$ cat src/rtl/hazard_sched.sv
// -----------------------------------------------------------------------------
// hazard_sched
//
// Hazard scheduler for a five-stage pipeline. It keeps compact records of the
// instructions in E, M and W and uses them to decide two things:
//   * whether the instruction in D must stall. This happens when an operand it
//     needs is not ready in time, or when it touches a busy mult/div unit.
//   * where each stage should take its GRF operands from. The choice is the
//     register file / stage register, or a younger pipeline result.
//
// A stall freezes F/D and pushes a bubble into E. M and W always advance, so
// every outstanding producer drains on its own.
//
// Ports
//   clk                    pipeline clock, rising edge
//   reset                  synchronous reset, active low
//   d_valid                D holds a real instruction
//   d_rs, d_rt             D source register numbers
//   d_tuse_rs, d_tuse_rt   cycles until the operand is consumed (3 = unused)
//   d_dst                  D destination register (0 = no write)
//   d_tnew                 result latency at E entry (0 E, 1 M, 2 W)
//   d_md                   D instruction uses the mult/div unit
//   e_start, e_busy        mult/div start pulse and busy flag
//   stall                  freeze F/D, bubble E
//   D_GRF_r*_ForwardSrc    0 GRF, 1 M_CalcResult, 2 E_SetWordResult
//   E_GRF_r*_ForwardSrc    0 E reg, 1 W_RegData, 2 M_CalcResult
//   M_GRF_rt_ForwardSrc    0 M reg, 1 W_RegData
//   stall_cnt              saturating count of stalled cycles
// -----------------------------------------------------------------------------
module hazard_sched (
  input  logic        clk,
  input  logic        reset,
  input  logic        d_valid,
  input  logic [4:0]  d_rs,
  input  logic [4:0]  d_rt,
  input  logic [1:0]  d_tuse_rs,
  input  logic [1:0]  d_tuse_rt,
  input  logic [4:0]  d_dst,
  input  logic [1:0]  d_tnew,
  input  logic        d_md,
  input  logic        e_start,
  input  logic        e_busy,
  output logic        stall,
  output logic [1:0]  D_GRF_rs_ForwardSrc,
  output logic [1:0]  D_GRF_rt_ForwardSrc,
  output logic [1:0]  E_GRF_rs_ForwardSrc,
  output logic [1:0]  E_GRF_rt_ForwardSrc,
  output logic [1:0]  M_GRF_rt_ForwardSrc,
  output logic [15:0] stall_cnt
);

  localparam logic [1:0]  TUSE_NONE = 2'd3;
  localparam logic [4:0]  REG_ZERO  = 5'd0;
  localparam logic [15:0] CNT_MAX   = 16'hFFFF;

  // D forward select encodings
  localparam logic [1:0] D_SEL_GRF = 2'd0;
  localparam logic [1:0] D_SEL_M   = 2'd1;
  localparam logic [1:0] D_SEL_E   = 2'd2;
  // E forward select encodings
  localparam logic [1:0] E_SEL_REG = 2'd0;
  localparam logic [1:0] E_SEL_W   = 2'd1;
  localparam logic [1:0] E_SEL_M   = 2'd2;
  // M forward select encodings
  localparam logic [1:0] M_SEL_REG = 2'd0;
  localparam logic [1:0] M_SEL_W   = 2'd1;

  // ---------------------------------------------------------------------------
  // Stage records
  // ---------------------------------------------------------------------------
  logic [4:0]  e_rs_reg,   e_rs_next;
  logic [4:0]  e_rt_reg,   e_rt_next;
  logic [4:0]  e_dst_reg,  e_dst_next;
  logic [1:0]  e_tnew_reg, e_tnew_next;
  logic [4:0]  m_rt_reg,   m_rt_next;
  logic [4:0]  m_dst_reg,  m_dst_next;
  logic [1:0]  m_tnew_reg, m_tnew_next;
  logic [4:0]  w_dst_reg,  w_dst_next;
  logic [15:0] stall_cnt_reg, stall_cnt_next;

  // ---------------------------------------------------------------------------
  // Per-operand views. Index 0 is rs and index 1 is rt, so the two operand
  // paths come from a single generate body.
  // ---------------------------------------------------------------------------
  logic [4:0] d_src  [2];
  logic [1:0] d_tuse [2];
  logic [4:0] e_src  [2];
  logic [1:0] d_fwd  [2];
  logic [1:0] e_fwd  [2];

  logic [1:0] d_need;      // operand is actually consumed by D
  logic [1:0] d_e_hit;     // E record writes this D operand
  logic [1:0] d_m_hit;     // M record writes this D operand
  logic [1:0] d_haz;       // operand not ready in time
  logic [1:0] e_m_hit;     // M record writes this E operand
  logic [1:0] e_w_hit;     // W record writes this E operand

  logic data_stall;
  logic md_stall;
  logic e_load;

  assign d_src[0]  = d_rs;
  assign d_src[1]  = d_rt;
  assign d_tuse[0] = d_tuse_rs;
  assign d_tuse[1] = d_tuse_rt;
  assign e_src[0]  = e_rs_reg;
  assign e_src[1]  = e_rt_reg;

  genvar gi;
  generate
    for (gi = 0; gi < 2; gi++) begin : g_operand
      // Register 0 is hard-wired. Excluding it here means that bubbles
      // (dst = 0) never match any operand.
      assign d_need[gi]  = d_valid && (d_tuse[gi] != TUSE_NONE) && (d_src[gi] != REG_ZERO);
      assign d_e_hit[gi] = (d_src[gi] != REG_ZERO) && (e_dst_reg == d_src[gi]);
      assign d_m_hit[gi] = (d_src[gi] != REG_ZERO) && (m_dst_reg == d_src[gi]);

      // The result arrives later than the operand is consumed. Any producer
      // in flight can cause this, not only the nearest one.
      assign d_haz[gi] = d_need[gi] &&
                         ((d_e_hit[gi] && (e_tnew_reg > d_tuse[gi])) ||
                          (d_m_hit[gi] && (m_tnew_reg > d_tuse[gi])));

      // Only the nearest producer may forward. If that producer is not ready
      // yet, an older value further down the pipe is stale, so the select
      // falls back to GRF. The stall logic holds D until the value is ready.
      always_comb begin
        d_fwd[gi] = D_SEL_GRF;
        if (reset) begin
          if (d_e_hit[gi]) begin
            d_fwd[gi] = (e_tnew_reg == 2'd0) ? D_SEL_E : D_SEL_GRF;
          end else if (d_m_hit[gi]) begin
            d_fwd[gi] = (m_tnew_reg == 2'd0) ? D_SEL_M : D_SEL_GRF;
          end
        end
      end

      assign e_m_hit[gi] = (e_src[gi] != REG_ZERO) && (m_dst_reg == e_src[gi]) &&
                           (m_tnew_reg == 2'd0);
      assign e_w_hit[gi] = (e_src[gi] != REG_ZERO) && (w_dst_reg == e_src[gi]);

      // The younger M result wins over W.
      always_comb begin
        e_fwd[gi] = E_SEL_REG;
        if (reset) begin
          if (e_m_hit[gi]) begin
            e_fwd[gi] = E_SEL_M;
          end else if (e_w_hit[gi]) begin
            e_fwd[gi] = E_SEL_W;
          end
        end
      end
    end
  endgenerate

  // ---------------------------------------------------------------------------
  // Stall decision
  // ---------------------------------------------------------------------------
  assign data_stall = |d_haz;

  // The mult/div stall holds for as long as the unit reports activity. It has
  // no timeout: a long divide simply keeps D frozen.
  assign md_stall = d_valid && d_md && (e_busy || e_start);

  assign stall = reset && (data_stall || md_stall);

  assign D_GRF_rs_ForwardSrc = d_fwd[0];
  assign D_GRF_rt_ForwardSrc = d_fwd[1];
  assign E_GRF_rs_ForwardSrc = e_fwd[0];
  assign E_GRF_rt_ForwardSrc = e_fwd[1];

  always_comb begin
    M_GRF_rt_ForwardSrc = M_SEL_REG;
    if (reset && (m_rt_reg != REG_ZERO) && (w_dst_reg == m_rt_reg)) begin
      M_GRF_rt_ForwardSrc = M_SEL_W;
    end
  end

  assign stall_cnt = stall_cnt_reg;

  // ---------------------------------------------------------------------------
  // Next-state logic
  // ---------------------------------------------------------------------------
  assign e_load = !stall && d_valid;

  always_comb begin
    // E takes the D instruction, or a bubble when D stalls or is empty.
    e_rs_next   = e_load ? d_rs   : REG_ZERO;
    e_rt_next   = e_load ? d_rt   : REG_ZERO;
    e_dst_next  = e_load ? d_dst  : REG_ZERO;
    e_tnew_next = e_load ? d_tnew : 2'd0;

    // M and W advance every cycle. The remaining latency counts down by one
    // stage and stops at zero.
    m_rt_next   = e_rt_reg;
    m_dst_next  = e_dst_reg;
    m_tnew_next = (e_tnew_reg == 2'd0) ? 2'd0 : (e_tnew_reg - 2'd1);
    w_dst_next  = m_dst_reg;

    stall_cnt_next = stall_cnt_reg;
    if (stall && (stall_cnt_reg != CNT_MAX)) begin
      stall_cnt_next = stall_cnt_reg + 16'd1;
    end
  end

  // ---------------------------------------------------------------------------
  // State registers. Reset drops every pending producer.
  // ---------------------------------------------------------------------------
  always_ff @(posedge clk) begin
    if (!reset) begin
      e_rs_reg      <= REG_ZERO;
      e_rt_reg      <= REG_ZERO;
      e_dst_reg     <= REG_ZERO;
      e_tnew_reg    <= 2'd0;
      m_rt_reg      <= REG_ZERO;
      m_dst_reg     <= REG_ZERO;
      m_tnew_reg    <= 2'd0;
      w_dst_reg     <= REG_ZERO;
      stall_cnt_reg <= 16'd0;
    end else begin
      e_rs_reg      <= e_rs_next;
      e_rt_reg      <= e_rt_next;
      e_dst_reg     <= e_dst_next;
      e_tnew_reg    <= e_tnew_next;
      m_rt_reg      <= m_rt_next;
      m_dst_reg     <= m_dst_next;
      m_tnew_reg    <= m_tnew_next;
      w_dst_reg     <= w_dst_next;
      stall_cnt_reg <= stall_cnt_next;
    end
  end

endmodule

$ cat config.mk
export PLATFORM = asap7
export DESIGN_NAME = hazard_sched
export DESIGN_NICKNAME = d
export VERILOG_FILES = /design/src/rtl/hazard_sched.sv
export SDC_FILE = /design/constraint.sdc
export NUM_CORES = 1
export LEC_CHECK = 0
export ABC_AREA = 1
export BUFFER_PORTS_ARGS = -buffer_cell BUFx2_ASAP7_75t_R
export CAP_MARGIN = 40
export CORE_AREA = 1 1 9.5 13
export CORNER = TC
export CTS_BUF_LIST = BUFx16f_ASAP7_75t_R
export CTS_CLUSTER_DIAMETER = 25
export DETAILED_ROUTE_END_ITERATION = 8
export DIE_AREA = 0 0 10.5 14
export GPL_ROUTABILITY_DRIVEN = 0
export HOLD_SLACK_MARGIN = 2.0
export PLACE_DENSITY = 0.76
export SLEW_MARGIN = 20
export SYNTH_ARGS = -nofsm -noshare
export SYNTH_HDL_FRONTEND = slang
export SYNTH_SLANG_ARGS = --single-unit
$ cat constraint.sdc
# times in ps, capacitances in fF
create_clock -name clk -period 280 [get_ports clk]
set_input_delay 28 -clock clk [delete_from_list [all_inputs] [get_ports clk]]
set_output_delay 28 -clock clk [all_outputs]
set_load 1 [all_outputs]
# == Yosys cells after proc, flatten, opt, wreduce, memory -nomap -nowiden ==
# Cells that the tools add are included.
# word_totals
elab_cells,85
ff_bits,50
mem_count,0
rom_bits,0
latch_bits,0
ram_bits,0
# op_classes
shifts,0
n_mux,15
bitwise_logic,1
n_lt_le_gt_ge,4
multipliers,0
add_sub_neg,2
n_eq_ne,12
reduce_logical,42
div_mod_pow,0
# ops
operator,count
equality test 5 bit,9
logical AND 1 bit,27
nonzero test 5 bit,5
two-way mux 2 bit,9
"adder 16 x 1 -> 16 bit, second input constant",1
"inequality test 16 bit, second input constant",1
greater-than comparator 2 bit,4
two-way mux 1 bit,6
zero test 2 bit,2
logical OR 1 bit,4
"inequality test 2 bit, second input constant",2
OR reduction 2 bit,2
AND reduction 2 bit,1
"subtractor 2 x 1 -> 2 bit, second input constant",1
zero test 1 bit,1
NOT 1 bit,1

# == Depth between registers and ports, before layout ==
# Gate-level depths: netlist (run 1).
# depth
depth_word,11
mapped_depth,12
ltp_nobuf,10

# == Worst setup path before layout (run 1) ==
# Ideal clock, no wire load.
# synth_path
kind,register to register
startpoint,"register stall_cnt_reg[0], in the netlist stall_cnt[0]"
endpoint,"register stall_cnt_reg[5], in the netlist stall_cnt[5]"
setup_time_ps,21.5
path_stages_with_launch,13
arrival_time_ps,285.3
synth_period_minus_slack_ps,306.8
slack_ps,-26.8
required_ps,258.5
path_cell_list,DFFHQNx1 -> NOR2x2 -> AND2x4 -> NAND2x2 -> NOR2x2 -> AND2x4 -> NAND2x2 -> OR3x1 -> BUFx6f -> INVx8 -> BUFx12f -> OAI21x1 -> AOI21x1
# synth_between
elab_chain_cells,2
word_cells_on_any_way,3
classes_between,add/sub: 1; eq/ne: 1; reduce/logical: 1
# synth_lines
item,line_no,text
start: declaration,79,"logic [15:0] stall_cnt_reg, stall_cnt_next;"
start signal: assignment,229,stall_cnt_reg <= stall_cnt_next;
branches (longest 2 deep; another with adder 16 x 1 -> 16 bit),--,
# Parallel ways; which one is timed is not known.
# A chain may end at the register's enable or synchronous reset.

# == Worst setup path after layout (run 1) ==
# layout_path
startpoint,register m_dst_reg[2]
endpoint,output port stall
# layout_between
elab_chain_cells,8
word_cells_on_any_way,13
classes_between,eq/ne: 2; reduce/logical: 11
# layout_lines
item,line_no,text
start: declaration,76,"logic [4:0] m_dst_reg, m_dst_next;"
start signal: assignment,226,m_dst_reg <= m_dst_next;
equality test 5 bit,116,assign d_m_hit[gi] = (d_src[gi] != REG_ZERO) && (m_dst_reg == d_src[gi]);
logical AND 1 bit,116,
logical AND 1 bit,122,(d_m_hit[gi] && (m_tnew_reg > d_tuse[gi])));
logical OR 1 bit,121,((d_e_hit[gi] && (e_tnew_reg > d_tuse[gi])) ||
logical AND 1 bit,120,assign d_haz[gi] = d_need[gi] &&
OR reduction 2 bit *,159,assign data_stall = |d_haz;
logical OR 1 bit *,165,assign stall = reset && (data_stall || md_stall);
logical AND 1 bit *,165,
end: declaration,43,"output logic stall,"
# Every way passes the cells marked *; elsewhere a longest branch is shown, timed or not.

==> results.ini, run 1 <==
[worst_hold_path]
hold_class = input port to flip-flop

[synthesis]
synthSimpleGateAreaFrac_pct = 32.0
synth_area_sq_um = 50.2
syn-num-nets = 400
synthFlopType = DFFHQNx1
synth-seq-area-share_pct = 29.0
syn_avg_cell_area_sq_um = 0.135
yosys.area_share.adder_pct = 1.05
synth_comb_area_leader = simple AND/OR/NAND/NOR gates
synth_seq_cells = 50
synth_cells = 373
synth-xor-area-share_pct = 17.6
yosys_warnings = 1
synth-compound-area-share_pct = 10.7
ys_types = 37
postSynth.asyncResetShare_pct = 0

[drt]
via_per_inst = 6.07
drcViolationCount = 0
drt_pass1_iterations = 3
totalWireLength_microns = 949
drt_iter0_drc = 69
wl_per_cell_microns = 1.72
postRouteAntennaNets = 0
vias = 3347

[sta]
fin_hold_ws_ps = 11.8
max_slew_margin_pct = 75.7
drv_slew = 0
worst_clock_skew_ps = 2.52
finalSetupViolations = 29
tns_ps = -543
finalCriticalPeriod_ps = 310
fin_crit_sh_pct = 111
setup_ws_ps = -30.1
fmax_mhz = 3220
rsz0062_at_grt = true
hold_viol = 0
tightest_slew_ps = 77.6

[floorplanning]
ios = 54
rows = 44
dieArea_sq_um = 147
start_util_pct = 50.2
die_width_microns = 10.5
die_h_microns = 14
coreArea_sq_um = 100

[clock_network]
insertion_delay_ps = 42
holdBufCountCts = 0
cts_tree = done
clock-root-buffer = BUFx16f
htreeDepth = 2
clkSlewWorstSetupHoldPaths_ps = 12
cts-buffers-inserted = 5
cts.sink_count = 50
clockBufferDepth = 2

[grt]
grt_pass1_wl_mm = 1.55
grt_max_degree = 23
grt_usage_pct = 8.28
grt-ovfl-total = 0
grt_pass1_vias = 3389

[critical_path]
rrSetupSlack_ps = -25
endpoint = stall
startpoint = m_dst_reg[2]$_SDFF_PN0_
arrival_ps = 282
r2r-start = m_dst_reg[2]$_SDFF_PN0_
worstPathMaxFanout = 4
reg2regPathDepth = 11
crit_path_start_kind = flip-flop
regToRegEndpoint = stall_cnt[8]$_SDFFE_PN0P_
end_kind = output pin
crit_type = flip-flop to output pin
required_ps = 252

[placed_design]
place_area_sq_um = 57.9
numPortBuffers = 52
hpwl_microns = 752
placedCellCount = 532

[cells_and_area]
diodes = 0
n_fill_cell = 511
final_cells = 551
syn_to_final_growth_pct = 21.9
largest_reg_flops = 16
final_area_sq_um = 61.2
final_nets = 490
drive_gt1_share_pct = 44.3

[power_and_ir_drop]
ir_drop_v = 0.00383
leakage_uw = 0.0588
internal_power_uw = 392
totalPowerFinal_uw = 518
power_density_nw_per_um2 = 8460
p_sw_uw = 126
seqPwrFrac_pct = 43.3
swShare_pct = 24.3
p_clk_share_pct = 39.0
p_comb_share_pct = 17.6

[outcome]
status = finished with violations
violations = negative setup slack

[flow_run]
drv_cap = 0

==> how the worst min path moves through the flow <==
stage                   start                  endpoint  slack (ps)  cells after the start
floorplan             d_rs[0]    e_rs_reg[0]$_SDFF_PN0_          35                      1
global placement     d_dst[3]   e_dst_reg[3]$_SDFF_PN0_          56                      2
detailed placement   d_dst[2]   e_dst_reg[2]$_SDFF_PN0_          57                      2
CTS                  d_dst[2]   e_dst_reg[2]$_SDFF_PN0_          10                      2
global route        d_tnew[0]  e_tnew_reg[0]$_SDFF_PN0_          11                      2
finish               d_dst[2]   e_dst_reg[2]$_SDFF_PN0_          12                      2
==> synth_stat cells, drive strengths merged (2+ instances only) <==
library cell | instances | share of area (%)
DFFHQN | 50 | 29
INV | 48 | 4.7
NOR2 | 46 | 8.4
XOR2 | 36 | 11
NAND2 | 23 | 4.2
NAND3 | 23 | 7.3
AOI21 | 21 | 4.9
BUF | 21 | 4.9
AND5 | 19 | 4.4
XNOR2 | 19 | 6.1
OAI21 | 18 | 4.2
AND2 | 9 | 1.8
AND3 | 8 | 1.6
AND4 | 6 | 1.2
MAJ | 4 | 1.0
OR2 | 4 | 0.70
OR3 | 4 | 0.70
NOR3 | 3 | 0.96
AO21 | 2 | 0.35
OA21 | 2 | 0.41
OR4 | 2 | 0.41
==> cell families after synthesis <==
group                      Yosys count
and+or+nand+nor                    148
buffers and inverters               69
xor gates and xnor gates            55
DFF                                 50
AOI/OAI and AO/OA                   46
adders and majority gates            4
other                                1
==> power groups by stage <==
stage          Sequential [uW]  Combinational (uW)  Clock [uW]
2_1_floorplan              229                65.6           0
3_3_place_gp               230                85.7           0
3_5_place_dp               230                86.5           0
4_1_cts                    225                89.8         204
5_1_grt                    225                94.9         211
6_report                   224                91.2         202
==> metal layers <==
| metal | routed length [microns] | GRT usage [%] |
|---|---|---|
| M7 | 0 | 0 |
| M6 | 0 | 0 |
| M5 | 23 | 2.32 |
| M4 | 56 | 2.53 |
| M3 | 552 | 19.8 |
| M2 | 317 | 14.8 |
==> worst max-delay path: stages (launching register included) <==
cell,delay [ps]
DFFHQNx1,65
XOR2x2,39
NAND2x1,14
NOR2x1,18
NAND3x1,18
NAND2x1,12
AOI21x1,17
AOI21x1,16
BUFx6f,23
BUFx3,17
==> per-stage QoR <==
step	setup WS (ps)	utilization, %
5_1_grt	-38.1	61.1
3_5_place_dp	-10.1	57.8
6_report	-30.1	61.1
4_1_cts	-29.5	60.5
3_3_place_gp	-8.77	57.8
2_1_floorplan	-26.6	-
==> area by class of cell <==
type                       count  area, sq um  share of cell area (%)
multi-input combinational    253         31.0                    50.6
sequential                    50         14.6                    23.8
timing repair buffer         104         8.97                    14.7
tap                           88         2.57                    4.19
inverter                      48         2.39                    3.91
clock buffer                   5         1.60                    2.62
clock inverter                 2       0.0875                   0.143
tie                            1       0.0437                  0.0715
==> cell usage in the layout, fill, tap and decap left out, drive strengths merged, types with 8 or more instances in the layout <==
cell type  synthesis  layout
NAND3             23      23
XOR2              36      36
NOR2              46      46
AOI21             21      21
OAI21             18      18
INV               48      50
XNOR2             19      19
BUF               21     109
DFFHQN            50      50
AND2               9       9
NAND2             23      23
AND5              19      19
AND3               8       8
==> what timing repair did <==
item | in CTS | in global routing
setup buffers | 11 | 4
endpoints found under the hold margin | 0 | 0
pin swaps | 19 | 26
endpoints found under the setup margin | 24 | 31
resized for setup | 12 | 5
(Power assumes the default switching activity.)
==> inputs of run 2 (changes only) <==
- CORE_AREA: 1 1 9.5 13 -> 2 2 10.5 14
- DIE_AREA: 0 0 10.5 14 -> 0 0 12.5 16
- PLACE_DENSITY: 0.76 -> 0.73
- clock period: 280 -> 340 ps (I/O delays scaled with it)
==> results.ini, run 2 (same netlist as run 1, synthesis figures left out) <==
[outcome]
status = finished clean

[cells_and_area]
final_cell_mix = BUFx2 (52), DFFHQNx1 (50), NOR2x1 (43)
diodes = 0
n_fill_cell = 516
syn_to_final_growth_pct = 13.9
final_util_pct = 58.5
multiInputGateArea_sq_um = 30.8
seq_area_sq_um = 14.6
final_nets = 453
drive_gt1_share_pct = 38.9
final_area_sq_um = 57.2
final_common_cell = BUFx2
largest_reg_flops = 16

[drt]
wl_per_cell_microns = 1.79
drt_iter0_drc = 78
postRouteAntennaNets = 0
vias = 3152
drcViolationCount = 0
totalWireLength_microns = 917
drt_pass1_iterations = 4
via_per_inst = 6.14

[floorplanning]
die_width_microns = 12.5
coreArea_sq_um = 97.8
die_h_microns = 16
ios = 54
start_util_pct = 51.3
rows = 43
dieArea_sq_um = 200

[sta]
max_slew_margin_pct = 79.7
tns_ps = 0
drv_slew = 0
finalSetupViolations = 0
rsz0062_at_grt = false
finalCriticalPeriod_ps = 326
worst_clock_skew_ps = 3.60
tightest_slew_ps = 65.0
fin_hold_ws_ps = 16.4
fin_crit_sh_pct = 95.9
fmax_mhz = 3070
hold_viol = 0

[critical_path]
regToRegEndpoint = stall_cnt[8]$_SDFFE_PN0P_
reg2regPathDepth = 11
arrival_ps = 292
r2r-start = stall_cnt[0]$_SDFFE_PN0P_
cpMaxStageDelayCell = DFFHQNx1
startpoint = m_dst_reg[1]$_SDFF_PN0_
end_kind = output pin
crit_type = flip-flop to output pin
crit_path_start_kind = flip-flop
cp_common_cell = AOI21x1
required_ps = 306
rrSetupSlack_ps = 21
worstPathCellList = XOR2x2 -> INVx1 -> AOI21x1 -> NAND3x1 -> NAND2x1 -> AOI21x1 -> AOI21x1 -> BUFx2
worstPathMaxFanout = 5
endpoint = stall
cpPeakStageDelay_ps = 73

[clock_network]
clockBufferDepth = 2
clkSlewWorstSetupHoldPaths_ps = 13
cts-buffers-inserted = 5
cts_repair_resize_count = 0
cts_tree = done
postCtsSetupRepairBufs = 0
insertion_delay_ps = 43
holdBufCountCts = 0
cts.sink_count = 50
clock-root-buffer = BUFx16f
htreeDepth = 2

[power_and_ir_drop]
ir_drop_v = 0.00361
seqPwrFrac_pct = 44.0
internal_power_uw = 317
p_clk_share_pct = 40.4
swShare_pct = 24.6
leakage_uw = 0.0505
p_comb_share_pct = 15.6
totalPowerFinal_uw = 421
power_density_nw_per_um2 = 7360
p_sw_uw = 104

[worst_hold_path]
hold_class = input port to flip-flop

[grt]
m4_usage_pct = 2.70
grt-ovfl-total = 0
grt_usage_pct = 5.70
grt_pass1_wl_mm = 1.47
grtUsagem3_pct = 12.9
grt_pass1_vias = 3103
grt_max_degree = 23
grt_use_m2_pct = 10.2
busiest_layer = M3

[placed_design]
place_area_sq_um = 55.4
hpwl_microns = 767
numPortBuffers = 52

[flow_run]
drv_cap = 0

==> run 2: cell count changes in the layout (fill, tap and decap cells not counted), sizes merged <==
| cell | delta |
|---|---|
| BUF | -37 |
| INV | +1 |
==> run 2: cell type report <==
| class | count | area share, % |
|---|---|---|
| sequential | 50 | 25.5 |
| inverter | 48 | 4.15 |
| tap | 86 | 4.38 |
| multi-input combinational | 253 | 53.8 |
| clock inverter | 3 | 0.280 |
| timing repair buffer | 67 | 9.02 |
| clock buffer | 5 | 2.80 |
| tie | 1 | 0.0765 |
==> run 2: how the worst min path moves through the flow <==
stage	startpoint	end	slack, ps	depth (start not counted)
after floorplan	d_rs[0]	e_rs_reg[0]$_SDFF_PN0_	41	1
after global placement	d_dst[2]	e_dst_reg[2]$_SDFF_PN0_	62	2
after detailed placement	d_dst[2]	e_dst_reg[2]$_SDFF_PN0_	63	2
after CTS	d_dst[3]	e_dst_reg[3]$_SDFF_PN0_	17	2
after global routing	d_dst[3]	e_dst_reg[3]$_SDFF_PN0_	16	2
final	d_dst[1]	e_dst_reg[1]$_SDFF_PN0_	16	2
==> run 2: stage by stage <==
| step | setup WS (ps) | cells |
|---|---|---|
| 6_report | 13.9 | 513 |
| 5_1_grt | 0.0850 | 513 |
| 4_1_cts | 11.1 | 513 |
| 3_5_place_dp | 21.1 | 505 |
| 3_3_place_gp | 26.5 | 505 |
| 2_1_floorplan | 33.2 | 373 |
==> run 2: power by group through the flow <==
stage	logic [uW]	clock network [uW]	registers [uW]
final	65.9	170	185
after global routing	69.2	176	185
after CTS	66.3	171	185
after detailed placement	66.2	0	190
after global placement	65.6	0	190
after floorplan	54.0	0	189
==> run 2: critical path: cells and delay by family (launching register included) <==
family                    cells  cell delay, ps
and+or+nand+nor               2              28
xor gates and xnor gates      1              46
AOI/OAI and AO/OA             3              61
buffers and inverters         2              41
DFF                           1              73
==> run 2: metal layers <==
layer	up-vias	wire, microns
M6	0	0
M5	0	22
M1	1320	-
M7	-	0
M3	131	503
M2	1674	303
M4	27	88
==> inputs of run 3 (changes only) <==
- CTS_CLUSTER_SIZE: default -> 20
- MAX_ROUTING_LAYER: default -> M5
- RECOVER_POWER: default -> 100
==> results.ini, run 3 (same netlist as run 1, synthesis figures left out) <==
[outcome]
status = finished clean

[drt]
drt_iter0_drc = 59
drt_pass1_iterations = 2
drt-m2-wl_microns = 302
wl_m3_microns = 502
postRouteAntennaNets = 0
route.m4.wl_microns = 89
vias = 3204
drcViolationCount = 0
totalWireLength_microns = 925
via_per_inst = 6.23
wl_per_cell_microns = 1.80

[cells_and_area]
final_util_pct = 58.6
largest_reg_flops = 16
final_nets = 454
final_common_cell = BUFx2
syn_to_final_growth_pct = 14.2
diodes = 0
final_area_sq_um = 57.3
drive_gt1_share_pct = 37.1
final_cell_mix = BUFx2 (56), DFFHQNx1 (49), INVx1 (46)

[floorplanning]
die_h_microns = 16
ios = 54
rows = 43
die_width_microns = 12.5
start_util_pct = 51.3
dieArea_sq_um = 200
coreArea_sq_um = 97.8

[power_and_ir_drop]
power_density_nw_per_um2 = 7770
ir_drop_v = 0.00421
leakage_uw = 0.0505
totalPowerFinal_uw = 446

[sta]
tns_ps = 0
finalCriticalPeriod_ps = 323
max_slew_margin_pct = 61.3
rsz0062_at_grt = false
tightest_slew_ps = 124
hold_viol = 0
fmax_mhz = 3090
fin_hold_ws_ps = 16.7
fin_crit_sh_pct = 95.1
worst_clock_skew_ps = 3.53
finalSetupViolations = 0
drv_slew = 0

[grt]
grt_pass1_vias = 3150
grt_max_degree = 23
grt_usage_pct = 7.43
grt_pass1_wl_mm = 1.47
grt-ovfl-total = 0

[critical_path]
crit_family = simple AND/OR/NAND/NOR gates
reg2regPathDepth = 11
cp_num_buf_inv = 2
cpMaxStageDelayCell = DFFHQNx1
arrival_ps = 348
path_depth = 11
worstPathCellList = NOR2x2 -> AND2x4 -> NAND2x2 -> NOR2x2 -> AND2x4 -> NAND2x1 -> OR3x1 -> BUFx6f -> INVx8 -> OAI21x1 -> AOI21x1
cpPeakStageDelay_ps = 70
worstPathMaxFanout = 14
end_kind = flip-flop
crit_type = flip-flop to flip-flop
required_ps = 364
crit_path_start_kind = flip-flop

[placed_design]
place_area_sq_um = 55.4
hpwl_microns = 768
numPortBuffers = 52

[clock_network]
cts.sink_count = 50
htreeDepth = 2
cts_tree = done
clkSlewWorstSetupHoldPaths_ps = 13
clock-root-buffer = BUFx16f
insertion_delay_ps = 42
clockBufferDepth = 2
cts-buffers-inserted = 5

[flow_run]
drv_cap = 0

[worst_hold_path]
hold_class = input port to flip-flop
whs_path_depth = 2

[run 3: cell types whose count changed in the layout (fill, tap and decap cells not counted), moves of 2 or more]
| cell | before | now |
|---|---|---|
| INVx2 | 10 | 2 |
| BUFx3 | 14 | 11 |
| BUFx2 | 52 | 56 |
| INVx1 | 38 | 46 |
| INVx3 | 2 | 0 |
[run 3: layout make-up]
class | instances | area, sq um
clock buffers | 6 | 1.92
clock inverters | 2 | 0.160
fillers | 530 | 40.5
inverters | 48 | 2.22
multi-input cells | 253 | 30.7
flip-flops and latches | 50 | 14.6
well taps | 86 | 2.51
tie cells | 1 | 0.0437
repair buffers | 68 | 5.19
[run 3: path summary, 6_finish.rpt]
check / startpoint / to / slack, ps
worst min-delay path: d_dst[0] / e_dst_reg[0]$_SDFF_PN0_ / 17
worst max-delay path: stall_cnt[0]$_SDFFE_PN0P_ / stall_cnt[8]$_SDFFE_PN0P_ / 17
worst min register to register: e_rt_reg[4]$_SDFF_PN0_ / m_rt_reg[4]$_SDFF_PN0_ / 63
worst max register to register: stall_cnt[0]$_SDFFE_PN0P_ / stall_cnt[8]$_SDFFE_PN0P_ / 17
[run 3: per-stage QoR]
step | cells | worst slack (ps)
after detailed placement | 505 | 20.9
after global routing | 514 | 3.40
after global placement | 505 | 26.4
final | 514 | 16.6
after CTS | 513 | 11.0
after floorplan | 373 | 33.2
[run 3: per-layer routing]
| layer | GRT usage, % | share of wire [%] |
|---|---|---|
| M7 | - | 0 |
| M6 | - | 0 |
| M5 | 1.78 | 3.4 |
| M4 | 2.74 | 9.6 |
| M3 | 12.8 | 54 |
| M2 | 10.1 | 33 |
[run 3: power breakdown]
part           leakage, uW  switching (uW)  total, uW  internal (uW)
Sequential          0.0111            4.92        185            180
Clock              0.00325            70.6        195            124
Combinational       0.0361            32.7       65.9           33.1
[run 3: what timing repair did]
action / CTS / global route
gates resized for setup: 0 / 1
setup endpoints to repair: 0 / 1
setup buffers: 0 / 1
hold buffers: 0 / 0
endpoints found under the hold margin: 0 / 0
